==> src/rtl/sc_homecount.sv <==
// Home-row arrival counter: accepts frog arrivals into home slots, flags a win for HOLD_CYCLES cycles.
// Optional macro SC_HOMECOUNT_DUPGUARD_EN rejects repeat arrivals to an already occupied slot.
module sc_homecount #(
   parameter int                            DATAWIDTH_ESTADO = 3,
   parameter logic [DATAWIDTH_ESTADO-1:0]   ESTADO_HOME      = 3'b111,
   parameter int                            NUMHOMES         = 4,
   parameter int                            DATAWIDTH_SLOT   = 2,
   parameter int                            GOAL             = 4,
   parameter int                            DATAWIDTH_COUNT  = 3,
   parameter int                            HOLD_CYCLES      = 8
) (
   input  logic                          SC_HOMECOUNT_CLOCK_50,
   input  logic                          SC_HOMECOUNT_RESET,
   input  logic [DATAWIDTH_ESTADO-1:0]   SC_HOMECOUNT_ESTADO_IN,
   input  logic                          SC_HOMECOUNT_RANAINI_IN,
   input  logic [DATAWIDTH_SLOT-1:0]     SC_HOMECOUNT_SLOT_IN,
   input  logic                          SC_HOMECOUNT_PERDIO_IN,
   output logic                          SC_GANO_OUT,
   output logic [DATAWIDTH_COUNT-1:0]    SC_HOMECOUNT_COUNT_OUT,
   output logic [NUMHOMES-1:0]           SC_HOMECOUNT_MASK_OUT,
   output logic                          SC_HOMECOUNT_ACCEPT_OUT
);

   localparam int TIMER_W = (HOLD_CYCLES > 1) ? $clog2(HOLD_CYCLES) : 1;
   localparam int SLOT_W1 = DATAWIDTH_SLOT + 1;
   localparam logic [TIMER_W-1:0]         TIMER_LOAD = TIMER_W'(HOLD_CYCLES - 1);
   localparam logic [DATAWIDTH_COUNT-1:0] GOAL_M1    = DATAWIDTH_COUNT'(GOAL - 1);
   localparam logic [SLOT_W1-1:0]         NUMHOMES_S = SLOT_W1'(NUMHOMES);

   typedef enum logic {
      ST_PLAY = 1'b0,
      ST_WIN  = 1'b1
   } state_t;

   state_t                        r_state;
   state_t                        w_state_nxt;
   logic [DATAWIDTH_COUNT-1:0]    r_count;
   logic [DATAWIDTH_COUNT-1:0]    w_count_nxt;
   logic [NUMHOMES-1:0]           r_mask;
   logic [NUMHOMES-1:0]           w_mask_nxt;
   logic [TIMER_W-1:0]            r_timer;
   logic [TIMER_W-1:0]            w_timer_nxt;
   logic                          r_gano;
   logic                          w_gano_nxt;
   logic                          r_accept;
   logic                          w_accept_nxt;

   logic                          w_slot_ok;
   logic [NUMHOMES-1:0]           w_slot_bit;
   logic                          w_dup_ok;
   logic                          w_candidate;
   logic                          w_accept;
   logic                          w_reach_goal;

   assign w_slot_ok   = {1'b0, SC_HOMECOUNT_SLOT_IN} < NUMHOMES_S;
   assign w_slot_bit  = NUMHOMES'(1) << SC_HOMECOUNT_SLOT_IN;
   assign w_candidate = (SC_HOMECOUNT_ESTADO_IN == ESTADO_HOME) &&
                        SC_HOMECOUNT_RANAINI_IN && w_slot_ok;

`ifdef SC_HOMECOUNT_DUPGUARD_EN
   assign w_dup_ok = ((r_mask & w_slot_bit) == '0);
`else
   assign w_dup_ok = 1'b1;
`endif

   // A loss in the same cycle always wins over an arrival.
   assign w_accept     = (r_state == ST_PLAY) && !SC_HOMECOUNT_PERDIO_IN &&
                         w_candidate && w_dup_ok;
   assign w_reach_goal = (r_count == GOAL_M1);

   always_ff @(posedge SC_HOMECOUNT_CLOCK_50) begin
      if (SC_HOMECOUNT_RESET) begin
         r_state  <= ST_PLAY;
         r_count  <= '0;
         r_mask   <= '0;
         r_timer  <= '0;
         r_gano   <= 1'b0;
         r_accept <= 1'b0;
      end else begin
         r_state  <= w_state_nxt;
         r_count  <= w_count_nxt;
         r_mask   <= w_mask_nxt;
         r_timer  <= w_timer_nxt;
         r_gano   <= w_gano_nxt;
         r_accept <= w_accept_nxt;
      end
   end

   always_comb begin
      w_state_nxt = r_state;
      case (r_state)
         ST_PLAY: if (w_accept && w_reach_goal) w_state_nxt = ST_WIN;
         ST_WIN:  if (r_timer == '0)            w_state_nxt = ST_PLAY;
         default:                               w_state_nxt = ST_PLAY;
      endcase
   end

   // Next values of the registered outputs; the win flag mirrors the next state.
   always_comb begin
      w_count_nxt  = r_count;
      w_mask_nxt   = r_mask;
      w_timer_nxt  = r_timer;
      w_accept_nxt = 1'b0;
      w_gano_nxt   = 1'b0;
      case (r_state)
         ST_PLAY: begin
            if (SC_HOMECOUNT_PERDIO_IN) begin
               w_count_nxt = '0;
               w_mask_nxt  = '0;
            end else if (w_accept) begin
               w_count_nxt  = r_count + DATAWIDTH_COUNT'(1);
               w_mask_nxt   = r_mask | w_slot_bit;
               w_accept_nxt = 1'b1;
               if (w_reach_goal) begin
                  w_timer_nxt = TIMER_LOAD;
                  w_gano_nxt  = 1'b1;
               end
            end
         end
         ST_WIN: begin
            if (r_timer == '0) begin
               w_count_nxt = '0;
               w_mask_nxt  = '0;
               w_timer_nxt = '0;
            end else begin
               w_timer_nxt = r_timer - TIMER_W'(1);
               w_gano_nxt  = 1'b1;
            end
         end
         default: begin
            w_count_nxt = '0;
            w_mask_nxt  = '0;
            w_timer_nxt = '0;
         end
      endcase
   end

   assign SC_GANO_OUT             = r_gano;
   assign SC_HOMECOUNT_COUNT_OUT  = r_count;
   assign SC_HOMECOUNT_MASK_OUT   = r_mask;
   assign SC_HOMECOUNT_ACCEPT_OUT = r_accept;

endmodule

==> config.mk <==
export PLATFORM = asap7
export DESIGN_NAME = sc_homecount
export DESIGN_NICKNAME = d
export VERILOG_FILES = /design/src/rtl/sc_homecount.sv
export SDC_FILE = /design/constraint.sdc
export NUM_CORES = 1
export LEC_CHECK = 0
export CORE_AREA = 1.2 1.2 5.3 5.5
export CORNER = TC
export CTS_CLUSTER_SIZE = 25
export DETAILED_ROUTE_END_ITERATION = 10
export DIE_AREA = 0 0 6.5 6.7
export DONT_BUFFER_PORTS = 1
export PLACE_DENSITY = 0.74
export SYNTH_ARGS = -nofsm -noshare
export SYNTH_HDL_FRONTEND = slang
export SYNTH_SLANG_ARGS = --single-unit
==> constraint.sdc <==
# times in ps, capacitances in fF
create_clock -name SC_HOMECOUNT_CLOCK_50 -period 340 [get_ports SC_HOMECOUNT_CLOCK_50]
set_input_delay 34 -clock SC_HOMECOUNT_CLOCK_50 [delete_from_list [all_inputs] [get_ports SC_HOMECOUNT_CLOCK_50]]
set_output_delay 34 -clock SC_HOMECOUNT_CLOCK_50 [all_outputs]
set_load 5 [all_outputs]
Yosys cells after proc, flatten, opt, wreduce, memory -nomap -nowiden
Cells that the tools add are included.
{"block": "word_totals", "reg_bits": 13, "in_bits": 9, "elab_cells": 48, "output_inout_bits": 9}
{"block": "op_classes", "bitwise_logic": 2, "mux": 21, "n_shift": 1, "eq_ne": 7, "reduce_logical": 9, "addsub": 2}
{"op": "$mux 3", "count": 7}
{"op": "$mux 4", "count": 3}
{"op": "$pmux 3 s2", "count": 2}
{"op": "$pmux 4 s2", "count": 1}
{"op": "$mux 1", "count": 6}
{"op": "$logic_and 1x1->1", "count": 4}
{"op": "$ne 2x1->1 const B", "count": 2}
{"op": "$ne 2x2->1 const B", "count": 2}
{"op": "$or 4x4->4", "count": 1}
{"op": "$pmux 1 s2", "count": 2}
{"op": "$shl 1x2->4 const A", "count": 1}
{"op": "$add 3x1->3 const B", "count": 1}
{"op": "$eq 3x2->1 const B", "count": 1}
{"op": "$eq 3x3->1 const B", "count": 1}
{"op": "$logic_not 3->1", "count": 1}
{"op": "$ne 3x2->1 const B", "count": 1}
{"op": "$reduce_and 3->1", "count": 1}
{"op": "$reduce_or 3->1", "count": 1}
{"op": "$sub 3x1->3 const B", "count": 1}
{"op": "$reduce_and 2->1", "count": 1}
{"op": "$logic_not 1->1", "count": 1}
{"op": "$not 1->1", "count": 1}

Depth between registers and ports, before layout
Gate-level depths: netlist of the first run.
{"block": "logic_depth", "depth_word": 6, "ltp_mapped": 5}

Least setup slack after synthesis of the first run
Ideal clock, no wire load.
{"block": "synth_timing", "path_kind": "register to register", "startpoint": "register r_state", "endpoint": "register r_state", "setup_slack_ps": 128.9, "n_path_buf": 1, "arrival_ps": 189.8, "stages_incl_launch_ff": 6, "cell_sequence": "DFFHQNx1 -> BUFx6f -> AND5x2 -> NAND2x2 -> OR4x2 -> AOI21x1"}
{"block": "synth_between", "elab_chain_len": 6}
{"item": "from (decl)", "line": "35", "text": "state_t r_state;"}
{"item": "from (signal assigned)", "line": "80", "text": "r_state <= w_state_nxt;"}
{"item": "$not 1->1"}
{"item": "$logic_and 1x1->1 (2 in a row)", "line": "67", "text": "assign w_accept = (r_state == ST_PLAY) && !SC_HOMECOUNT_PERDIO_IN &&"}
{"item": "$logic_and 1x1->1", "line": "92", "text": "ST_PLAY: if (w_accept && w_reach_goal) w_state_nxt = ST_WIN;"}
{"item": "$mux 1", "line": "92"}
{"item": "$pmux 1 s2 *", "line": "91", "text": "case (r_state)"}
Every way passes the cells marked *; elsewhere a longest branch is shown, timed or not.
A chain may end at the register's enable or synchronous reset.

Worst setup path after layout of the first run
{"block": "layout_timing", "startpoint": "register r_state", "endpoint": "register r_timer[2]"}
{"block": "layout_between", "elab_chain_len": 5, "elab_cells_between_ends": 8, "classes_between": "eq/ne (3); mux (1); bitwise (1); reduce/logical (3)"}
{"item": "$not 1->1"}
{"item": "$logic_and 1x1->1 (2 in a row)", "line": "67"}
{"item": "$ne 2x1->1 (no line)"}
{"item": "$reduce_and 3->1 (no line)"}
{"item": "to (signal assigned)", "line": "83", "text": "r_timer <= w_timer_nxt;"}
{"item": "to (decl)", "line": "41", "text": "logic [TIMER_W-1:0] r_timer;"}
Parallel ways exist; a longest one is shown, timed or not.

==> flow_metrics.env, run 1 <==
export IMPL_vias=558
export IMPL_hold_violations=0
export IMPL_final_nets=76
export IMPL_ant_nets=0
export IMPL_dp_hpwl_microns=108
export IMPL_async_flop_share_pct=0
export IMPL_drc=0
export IMPL_ys_flop_type="DFFHQNx1"
export IMPL_cts_buffer_depth=2
export IMPL_n_antenna_cell=0
export IMPL_clk_latency_ps=40
export IMPL_p_sw_uw=14.7
export IMPL_swShare_pct=21.8
export IMPL_power_density_nw_per_um2=7310
export IMPL_synthSimpleGateAreaFrac_pct=21.4
export IMPL_relSlewSlack_pct=76.8
export IMPL_cp_cell_sequence="AND5x2, NAND2x2, OR4x2, AOI21x1"
export IMPL_outcome="finished, final reports clean"
export IMPL_instances_no_fill=95
export IMPL_p_leak_uw=0.00736
export IMPL_rsz0062_at_grt="false"
export IMPL_drt_wl_total_microns=135
export IMPL_cts_buffers=3
export IMPL_synth_compound_area_share_pct=25.0
export IMPL_finalClockSkew_ps=2.59
export IMPL_drive_gt1_share_pct=26.2
export IMPL_grt_max_degree=8
export IMPL_first_iter_violations=14
export IMPL_cp_slowest_cell="DFFHQNx1"
export IMPL_p_int_uw=52.5
export IMPL_overflow=0
export IMPL_syn_area_per_cell_sq_um=0.133
export IMPL_synth_comb_area_leader="compound AO/OA/AOI/OAI gates"
export IMPL_power_frac_comb_pct=5.3
export IMPL_synth_fa_ha_area_share_pct=0
export IMPL_synth_xor_area_share_pct=0
export IMPL_clkTransAtPathRegs_ps=21
export IMPL_io_buffer_count=0
export IMPL_cap_violations=0
export IMPL_tritoncts="done"
export IMPL_first_pass_iters=2
export IMPL_yosys_area_top_type="DFFHQNx1"
export IMPL_synth_area_leaders="DFFHQNx1 43%, INVx1 7.6%, AOI21x1 7.2%"
export IMPL_synthDominantCellAreaShare_pct=43.2
export IMPL_design_die_area_sq_um=43.6
export IMPL_critPathMaxFanout=7
export IMPL_setup_tns_final_ps=0
export IMPL_place_inst=89
export IMPL_cp_data_arrival_time_ps=255
export IMPL_final_common_cell="INVx1"
export IMPL_cts_root_buf="BUFx2"
export IMPL_synthesis_area_sq_um=8.09
export IMPL_place_gp_congestion=0.460
export IMPL_area_growth_pct=13.5
export IMPL_fp_dieH_microns=6.70
export IMPL_grtUsageTotal_pct=4.19
export IMPL_cts_resized_gates=0
export IMPL_cp_required_ps=366
export IMPL_period_minus_slack_ps=229
export IMPL_clkPwrFrac_pct=32.0
export IMPL_io_pins=18
export IMPL_routedWlPerCell_microns=1.42
export IMPL_start_util_pct=49.3
export IMPL_synth_warnings=1
export IMPL_crit_path_start_kind="flop"
export IMPL_hp_class="primary input to flop"
export IMPL_worst_pin_slew_ps=74.2
export IMPL_syn_nets=70
export IMPL_via_per_inst=5.87
export IMPL_fmax_mhz=4370
export IMPL_layout_common_cells="14 x INVx1, 12 x DFFHQNx1, 6 x BUFx2"
export IMPL_power_frac_seq_pct=62.7
export IMPL_fin_crit_sh_pct=67.3
export IMPL_synth_seq_cells=12
export IMPL_maxSlewViolCount=0
export IMPL_synth_cell_type_count=20
export IMPL_cts_sinks=12
export IMPL_syn_inst=61
export IMPL_die_width_microns=6.50
export IMPL_htree_num_levels=1
export IMPL_critPathKind="flop to flop"
export IMPL_max_stage_delay_ps=79
export IMPL_finalSetupViolCount=0
export IMPL_grt_pass1_vias=528
export IMPL_grt_first_pass_wirelength_microns=224
export IMPL_critPathCaptureType="flop"
export IMPL_ir_worst_vdd_v=0.00217
export IMPL_yosysSeqAreaShare_pct=43.2
export IMPL_core_sq_um=16.4
export IMPL_rows=15
## power groups by stage
stage | combinational, uW | clock [uW] | sequential, uW
2_1_floorplan | 2.92 | 0 | 43.7
3_3_place_gp | 2.36 | 0 | 43.7
3_5_place_dp | 2.41 | 0 | 43.7
4_1_cts | 3.34 | 21.9 | 42.1
5_1_grt | 3.70 | 23.3 | 42.0
6_report | 3.53 | 21.5 | 42.1
## timing repair
action | 4_1_cts | 5_1_grt
hold buffers | 2 | 1
setup buffers | 0 | 0
endpoints found under the hold margin | 8 | 2
## metrics by stage
step | hold WS (ps) | power, uW | instance area (sq um) | worst slack [ps] | util (%)
floorplan | 44.4 | 46.6 | 8.09 | 129 | -
global placement | 29.8 | 46.1 | 8.75 | 115 | 53.3
finish | 7.65 | 67.1 | 9.19 | 111 | 56.0
CTS | 0.0294 | 67.3 | 9.11 | 113 | 55.6
detailed placement | 29.9 | 46.2 | 8.75 | 112 | 53.3
global route | 4.86 | 69.1 | 9.19 | 106 | 56.0
## area by class of cell
type / count / area, sq um
clock buffers: 3 / 0.219
repair buffers: 3 / 0.219
well taps: 30 / 0.875
fillers: 88 / 7.22
inverters: 14 / 0.612
flip-flops and latches: 12 / 3.50
multi-input cells: 33 / 3.76
## kinds of logic (layout without fill, tap and decap cells)
family,count (synthesis),after routing
buffers and inverters,16,20
and+or+nand+nor,16,16
DFF,12,12
AOI/OAI and AO/OA,17,17
## per-layer routing
metal  global-route usage (%)  up-vias  routed length (microns)
M5                       2.67        0                       16
M4                       2.62       18                       14
M6                          0        0                        0
M3                       8.61       39                       61
M2                       6.78      285                       43
M1                          -      216                        -
M7                          0        -                        0
## critical path: cells and delay by family (launching register included)
| family | cells | cell delay, ps |
|---|---|---|
| flip-flops | 1 | 79 |
| AND/OR/NAND/NOR | 3 | 119 |
| AO/OA/AOI/OAI | 1 | 16 |
## registers in the layout, indices dropped and copies added, names as in the netlist
| signal | flops |
|---|---|
| SC_HOMECOUNT_COUNT_OUT | 3 |
| SC_HOMECOUNT_ACCEPT_OUT | 1 |
| r_timer | 3 |
| r_state | 1 |
| SC_HOMECOUNT_MASK_OUT | 4 |
## worst paths after layout
kind	slack [ps]	from	end	cells past startpoint
worst min-delay path	8	SC_HOMECOUNT_SLOT_IN[0]	SC_HOMECOUNT_MASK_OUT[2]	2
worst min register to register	69	SC_HOMECOUNT_COUNT_OUT[0]	SC_HOMECOUNT_COUNT_OUT[0]	1
worst max-delay path	111	r_state	r_timer[2]	4
worst max register to register	111	r_state	r_timer[2]	4
## cells in the mapped netlist, types with 2 or more instances
cell type and count:
AND3x1 2, AOI21x1 5, DFFHQNx1 12, AO32x1 4, INVx1 14, NAND2x1 2
OR4x2 2, NOR2x1 2, AO21x1 3, AND2x2 3, OR3x1 2, OA21x2 2
Power figures use the tool's default switching activity.
==> inputs of run 2 (changes only) <==
==> config.mk (replaced) <==
export PLATFORM = asap7
export DESIGN_NAME = sc_homecount
export DESIGN_NICKNAME = d
export VERILOG_FILES = /design/src/rtl/sc_homecount.sv
export SDC_FILE = /design/constraint.sdc
export NUM_CORES = 1
export LEC_CHECK = 0
export ABC_AREA = 1
export CORE_AREA = 1.2 1.2 5.6 5.8
export CORNER = TC
export CTS_CLUSTER_SIZE = 25
export DETAILED_ROUTE_END_ITERATION = 10
export DIE_AREA = 0 0 6.8 7
export DONT_BUFFER_PORTS = 1
export PLACE_DENSITY = 0.78
export SYNTH_ARGS = -nofsm -noshare
export SYNTH_HDL_FRONTEND = slang
export SYNTH_SLANG_ARGS = --single-unit
==> constraint.sdc (replaced) <==
# times in ps, capacitances in fF
create_clock -name SC_HOMECOUNT_CLOCK_50 -period 222 [get_ports SC_HOMECOUNT_CLOCK_50]
set_input_delay 22.2 -clock SC_HOMECOUNT_CLOCK_50 [delete_from_list [all_inputs] [get_ports SC_HOMECOUNT_CLOCK_50]]
set_output_delay 22.2 -clock SC_HOMECOUNT_CLOCK_50 [all_outputs]
set_load 5 [all_outputs]
==> flow_metrics.env, run 2 <==
export IMPL_rows=16
export IMPL_area_growth_pct=15.3
export IMPL_synth_most_common_cell="AOI21x1"
export IMPL_finalSetupViolCount=0
export IMPL_rsz0062_at_grt="false"
export IMPL_ir_worst_vdd_v=0.00357
export IMPL_drt_wl_total_microns=160
export IMPL_synth_warnings=1
export IMPL_final_common_cell="AOI21x1"
export IMPL_grtUsageTotal_pct=4.76
export IMPL_overflow=0
export IMPL_place_gp_congestion=0.480
export IMPL_pre_cts_slack_ps=26.8
export IMPL_hold_violations=0
export IMPL_syn_nets=93
export IMPL_synthesis_area_sq_um=10.1
export IMPL_clkTransAtPathRegs_ps=22
export IMPL_cp_required_ps=257
export IMPL_fin_crit_sh_pct=88.2
export IMPL_via_per_inst=5.33
export IMPL_synthDominantCellAreaShare_pct=34.6
export IMPL_maxSlewViolCount=0
export IMPL_p_leak_uw=0.00986
export IMPL_yosysSeqAreaShare_pct=34.6
export IMPL_wl_m3_microns=67
export IMPL_n_antenna_cell=0
export IMPL_syn_inst=84
export IMPL_cts_buffers=3
export IMPL_ys_flop_type="DFFHQNx1"
export IMPL_critPathCaptureType="flop"
export IMPL_routedWlPerCell_microns=1.29
export IMPL_drc=0
export IMPL_crit_path_start_kind="flop"
export IMPL_instances_no_fill=124
export IMPL_die_width_microns=6.80
export IMPL_synth_common_cells="13 x AOI21x1, 12 x DFFHQNx1, 12 x NAND2x1, 11 x INVx1, 8 x NOR2x1"
export IMPL_cts_sinks=12
export IMPL_core_sq_um=18.7
export IMPL_start_util_pct=54.2
export IMPL_relSlewSlack_pct=80.8
export IMPL_synth_seq_cells=12
export IMPL_cap_violations=0
export IMPL_critPathKind="flop to flop"
export IMPL_design_die_area_sq_um=47.6
export IMPL_synth_cell_type_count=19
export IMPL_grt_pass1_vias=679
export IMPL_htree_num_levels=1
export IMPL_io_pins=18
export IMPL_largest_reg_flops=4
export IMPL_dr_wl_m4_microns=24
export IMPL_io_buffer_count=0
export IMPL_first_pass_iters=2
export IMPL_finalClockSkew_ps=2.29
export IMPL_tritoncts="done"
export IMPL_setup_tns_final_ps=0
export IMPL_fp_dieH_microns=7
export IMPL_wl_m2_microns=59
export IMPL_cp_data_arrival_time_ps=231
export IMPL_worst_pin_slew_ps=61.3
export IMPL_period_minus_slack_ps=196
export IMPL_setup_ws_ps=26.2
export IMPL_grt_first_pass_wirelength_microns=278
export IMPL_synth_area_leaders="DFFHQNx1 35%, AOI21x1 15%, NAND2x1 10%"
export IMPL_place_inst=117
export IMPL_outcome="finished, final reports clean"
export IMPL_hp_class="primary input to flop"
export IMPL_clk_latency_ps=40
export IMPL_power_density_nw_per_um2=9710
export IMPL_syn_area_per_cell_sq_um=0.120
export IMPL_critPathMaxFanout=6
export IMPL_fillCellCount=101
export IMPL_yosys_area_top_type="DFFHQNx1"
export IMPL_cts_buffer_depth=2
export IMPL_fmax_mhz=5110
export IMPL_ant_nets=0
export IMPL_first_iter_violations=21
export IMPL_vias=661
export IMPL_layout_common_cells="13 x AOI21x1, 12 x DFFHQNx1, 12 x NAND2x1"
export IMPL_final_nets=103
export IMPL_dp_hpwl_microns=136
export IMPL_cts_root_buf="BUFx2"
export IMPL_async_flop_share_pct=0
export IMPL_drive_gt1_share_pct=26.1
export IMPL_grt_max_degree=9
## run 2: layout make-up
cell class,instances,area [sq um],share of cell area (%)
Inverter,15,0.773,6.63
Multi-Input combinational cell,56,5.77,49.5
Tap cell,32,0.933,8.00
Clock buffer,3,0.219,1.88
Sequential cell,12,3.50,30.0
Timing Repair Buffer,6,0.467,4.00
## run 2: what timing repair did
item | in CTS | in global routing
setup buffers | 0 | 0
hold buffers | 4 | 0
hold endpoints to repair | 12 | 0
resized for setup | 0 | 0
## run 2: power breakdown
| part | internal (uW) | switching (uW) |
|---|---|---|
| Combinational | 4.76 | 9.18 |
| Clock | 14.0 | 19.9 |
| Sequential | 64.7 | 0.661 |
## run 2: critical path, cell delays in order, from the launching register on
cell,delay [ps]
DFFHQNx1,76
AND2x4,32
AOI21x1,22
NOR2x2,30
NAND2x1,19
AOI21x1,11
## run 2: cells by family after synthesis
group | count (synthesis) | synth area share, %
compound gates | 25 | 27.2
buf+inv | 16 | 8.36
flops | 12 | 34.6
simple gates | 31 | 29.8
## run 2: path summary, 6_finish.rpt
kind / startpoint / end / slack (ps) / cells past startpoint
min reg2reg: SC_HOMECOUNT_MASK_OUT[1] / SC_HOMECOUNT_MASK_OUT[1] / 53 / 1
max reg2reg: r_timer[0] / SC_HOMECOUNT_COUNT_OUT[2] / 26 / 5
min: SC_HOMECOUNT_RESET / r_timer[2] / 4 / 2
max: r_timer[0] / SC_HOMECOUNT_COUNT_OUT[2] / 26 / 5
## run 2: through the flow
stage	utilization (%)	cell area [sq um]	total power [uW]	hold slack, ps
finish	62.5	11.7	113	4.23
global route	62.5	11.7	117	2.91
CTS	62.5	11.7	114	4.27
detailed placement	59.8	11.2	79.6	17.9
global placement	59.8	11.2	79.5	17.8
floorplan	-	10.1	79.8	37.7
## run 2: metal layers
metal,track usage [%],vias up,share of wire (%)
M3,8.01,38,42
M5,2.49,0,5.0
M6,0,0,0
M4,3.33,11,15
M7,0,-,0
M1,-,280,-
M2,9.90,332,37
==> inputs of run 3 (changes only) <==
==> config.mk (replaced) <==
export PLATFORM = asap7
export DESIGN_NAME = sc_homecount
export DESIGN_NICKNAME = d
export VERILOG_FILES = /design/src/rtl/sc_homecount.sv
export SDC_FILE = /design/constraint.sdc
export NUM_CORES = 1
export LEC_CHECK = 0
export ABC_AREA = 1
export BUFFER_PORTS_ARGS = -buffer_cell BUFx3_ASAP7_75t_R
export CORE_AREA = 1.2 1.2 5.4 6.4
export CORNER = TC
export CTS_CLUSTER_SIZE = 25
export DETAILED_ROUTE_END_ITERATION = 10
export DIE_AREA = 0 0 6.6 7.6
export PLACE_DENSITY = 0.82
export SYNTH_ARGS = -nofsm -noshare
export SYNTH_HDL_FRONTEND = slang
export SYNTH_SLANG_ARGS = --single-unit
==> flow_metrics.env, run 3 (synthesis gave the netlist of run 2 again) <==
export IMPL_tritoncts="done"
export IMPL_path_delay_family="flip-flops"
export IMPL_hp_class="primary input to flop"
export IMPL_dp_hpwl_microns=146
export IMPL_fmax_mhz=5140
export IMPL_ir_worst_vdd_v=0.00463
export IMPL_place_gp_congestion=0.460
export IMPL_vias=714
export IMPL_ant_nets=0
export IMPL_fillCellCount=122
export IMPL_die_width_microns=6.60
export IMPL_relSlewSlack_pct=80.7
export IMPL_clkTransAtPathRegs_ps=24
export IMPL_cp_required_ps=250
export IMPL_p_int_uw=94.3
export IMPL_crit_buf_inv=0
export IMPL_outcome="finished, final reports clean"
export IMPL_r2r_slack_ps=27
export IMPL_core_sq_um=20.2
export IMPL_power_frac_seq_pct=51.4
export IMPL_area_growth_pct=28.4
export IMPL_io_pins=18
export IMPL_rsz0062_at_grt="false"
export IMPL_cp_depth=5
export IMPL_cp_slowest_cell="DFFHQNx1"
export IMPL_routedWlPerCell_microns=1.16
export IMPL_clk_latency_ps=41
export IMPL_p_leak_uw=0.0119
export IMPL_cts_sinks=12
export IMPL_critPathCaptureType="flop"
export IMPL_first_pass_iters=2
export IMPL_worst_pin_slew_ps=61.8
export IMPL_pre_cts_slack_ps=26.2
export IMPL_min_path_cells=3
export IMPL_setup_tns_final_ps=0
export IMPL_drt_wl_total_microns=163
export IMPL_first_iter_violations=10
export IMPL_final_common_cell="BUFx3"
export IMPL_cts_root_buf="BUFx2"
export IMPL_postCtsSetupBuffers=0
export IMPL_clkPwrFrac_pct=34.5
export IMPL_maxSlewViolCount=0
export IMPL_max_stage_delay_ps=77
export IMPL_cts_hold_buffers=1
export IMPL_critPathMaxFanout=6
export IMPL_crit_top_cell="AOI21x1"
export IMPL_final_nets=115
export IMPL_critPathKind="flop to flop"
export IMPL_htree_num_levels=1
export IMPL_fin_area_sq_um=13.0
export IMPL_power_density_nw_per_um2=9790
export IMPL_reg2reg_depth=5
export IMPL_cp_cell_sequence="NAND2x2, AOI21x1, NOR2x2, NAND2x1, AOI21x1"
export IMPL_grt_pass1_vias=735
export IMPL_setup_ws_ps=27.4
export IMPL_grtUsageTotal_pct=4.48
export IMPL_cp_data_arrival_time_ps=223
export IMPL_cap_violations=0
export IMPL_grt_first_pass_wirelength_microns=289
export IMPL_dpl_instance_area_sq_um=12.6
export IMPL_via_per_inst=5.06
export IMPL_cts_buffer_depth=2
export IMPL_crit_path_start_kind="flop"
export IMPL_period_minus_slack_ps=195
export IMPL_overflow=0
export IMPL_largest_reg_flops=4
export IMPL_p_sw_uw=32.9
export IMPL_drive_gt1_share_pct=35.2
export IMPL_grt_max_degree=9
export IMPL_drc=0
export IMPL_rows=18
export IMPL_finalSetupViolCount=0
export IMPL_io_buffer_count=17
export IMPL_design_die_area_sq_um=50.2
export IMPL_cts_resized_gates=0
export IMPL_layout_common_cells="17 x BUFx3, 13 x AOI21x1, 12 x DFFHQNx1, 12 x NAND2x1, 11 x INVx1"
export IMPL_start_util_pct=50.1
export IMPL_swShare_pct=25.8
export IMPL_power_frac_comb_pct=14.2
export IMPL_cts_buffers=3
export IMPL_hold_violations=0
export IMPL_finalClockSkew_ps=3.08
export IMPL_fin_crit_sh_pct=87.7
export IMPL_n_antenna_cell=0
export IMPL_fp_dieH_microns=7.60
-- run 3: layout make-up --
class	instances	area (sq um)	area share, %
Clock buffer	4	0.335	2.58
Inverter	15	0.773	5.95
Multi-Input combinational cell	56	5.77	44.4
Sequential cell	12	3.50	26.9
Tap cell	36	1.05	8.08
Timing Repair Buffer	18	1.56	12.0
-- run 3: path summary, 6_finish.rpt --
path | start | end
setup reg to reg | r_state | SC_HOMECOUNT_COUNT_OUT[2]
hold / removal | SC_HOMECOUNT_PERDIO_IN | SC_HOMECOUNT_ACCEPT_OUT
hold reg to reg | SC_HOMECOUNT_MASK_OUT[1] | SC_HOMECOUNT_MASK_OUT[1]
setup / recovery | r_state | SC_HOMECOUNT_COUNT_OUT[2]
-- run 3: worst min-delay path, cell delays in order --
cell    delay, ps
BUFx3          15
NOR2x2         13
AND3x1         18
-- run 3: per-layer routing --
layer / routed length, microns / share of wire (%) / GRT usage, % / vias to the layer above
M2: 60 / 37 / 8.42 / 364
M4: 11 / 6.7 / 2.31 / 17
M7: 0 / 0 / 0 / -
M5: 12 / 7.4 / 2.27 / 0
M6: 0 / 0 / 0 / 0
M3: 79 / 48 / 8.94 / 28
M1: - / - / - / 305
-- run 3: power by group through the flow --
stage,Combinational [uW],Clock [uW],Sequential (uW)
2_1_floorplan,11.9,0,68.0
3_3_place_gp,17.7,0,68.0
3_5_place_dp,17.9,0,68.0
4_1_cts,18.2,44.2,65.3
5_1_grt,19.1,46.6,65.3
6_report,18.0,43.8,65.3
-- run 3: through the flow --
step / hold WS [ps] / total power, uW / instances / utilization, %
final: 11.0 / 127 / 141 / 64.3
after global routing: 9.71 / 131 / 141 / 64.3
after CTS: 10.3 / 128 / 141 / 64.3
after detailed placement: 44.7 / 85.9 / 136 / 62.3
after global placement: 44.4 / 85.7 / 136 / 62.3
after floorplan: 37.7 / 79.8 / 84 / -
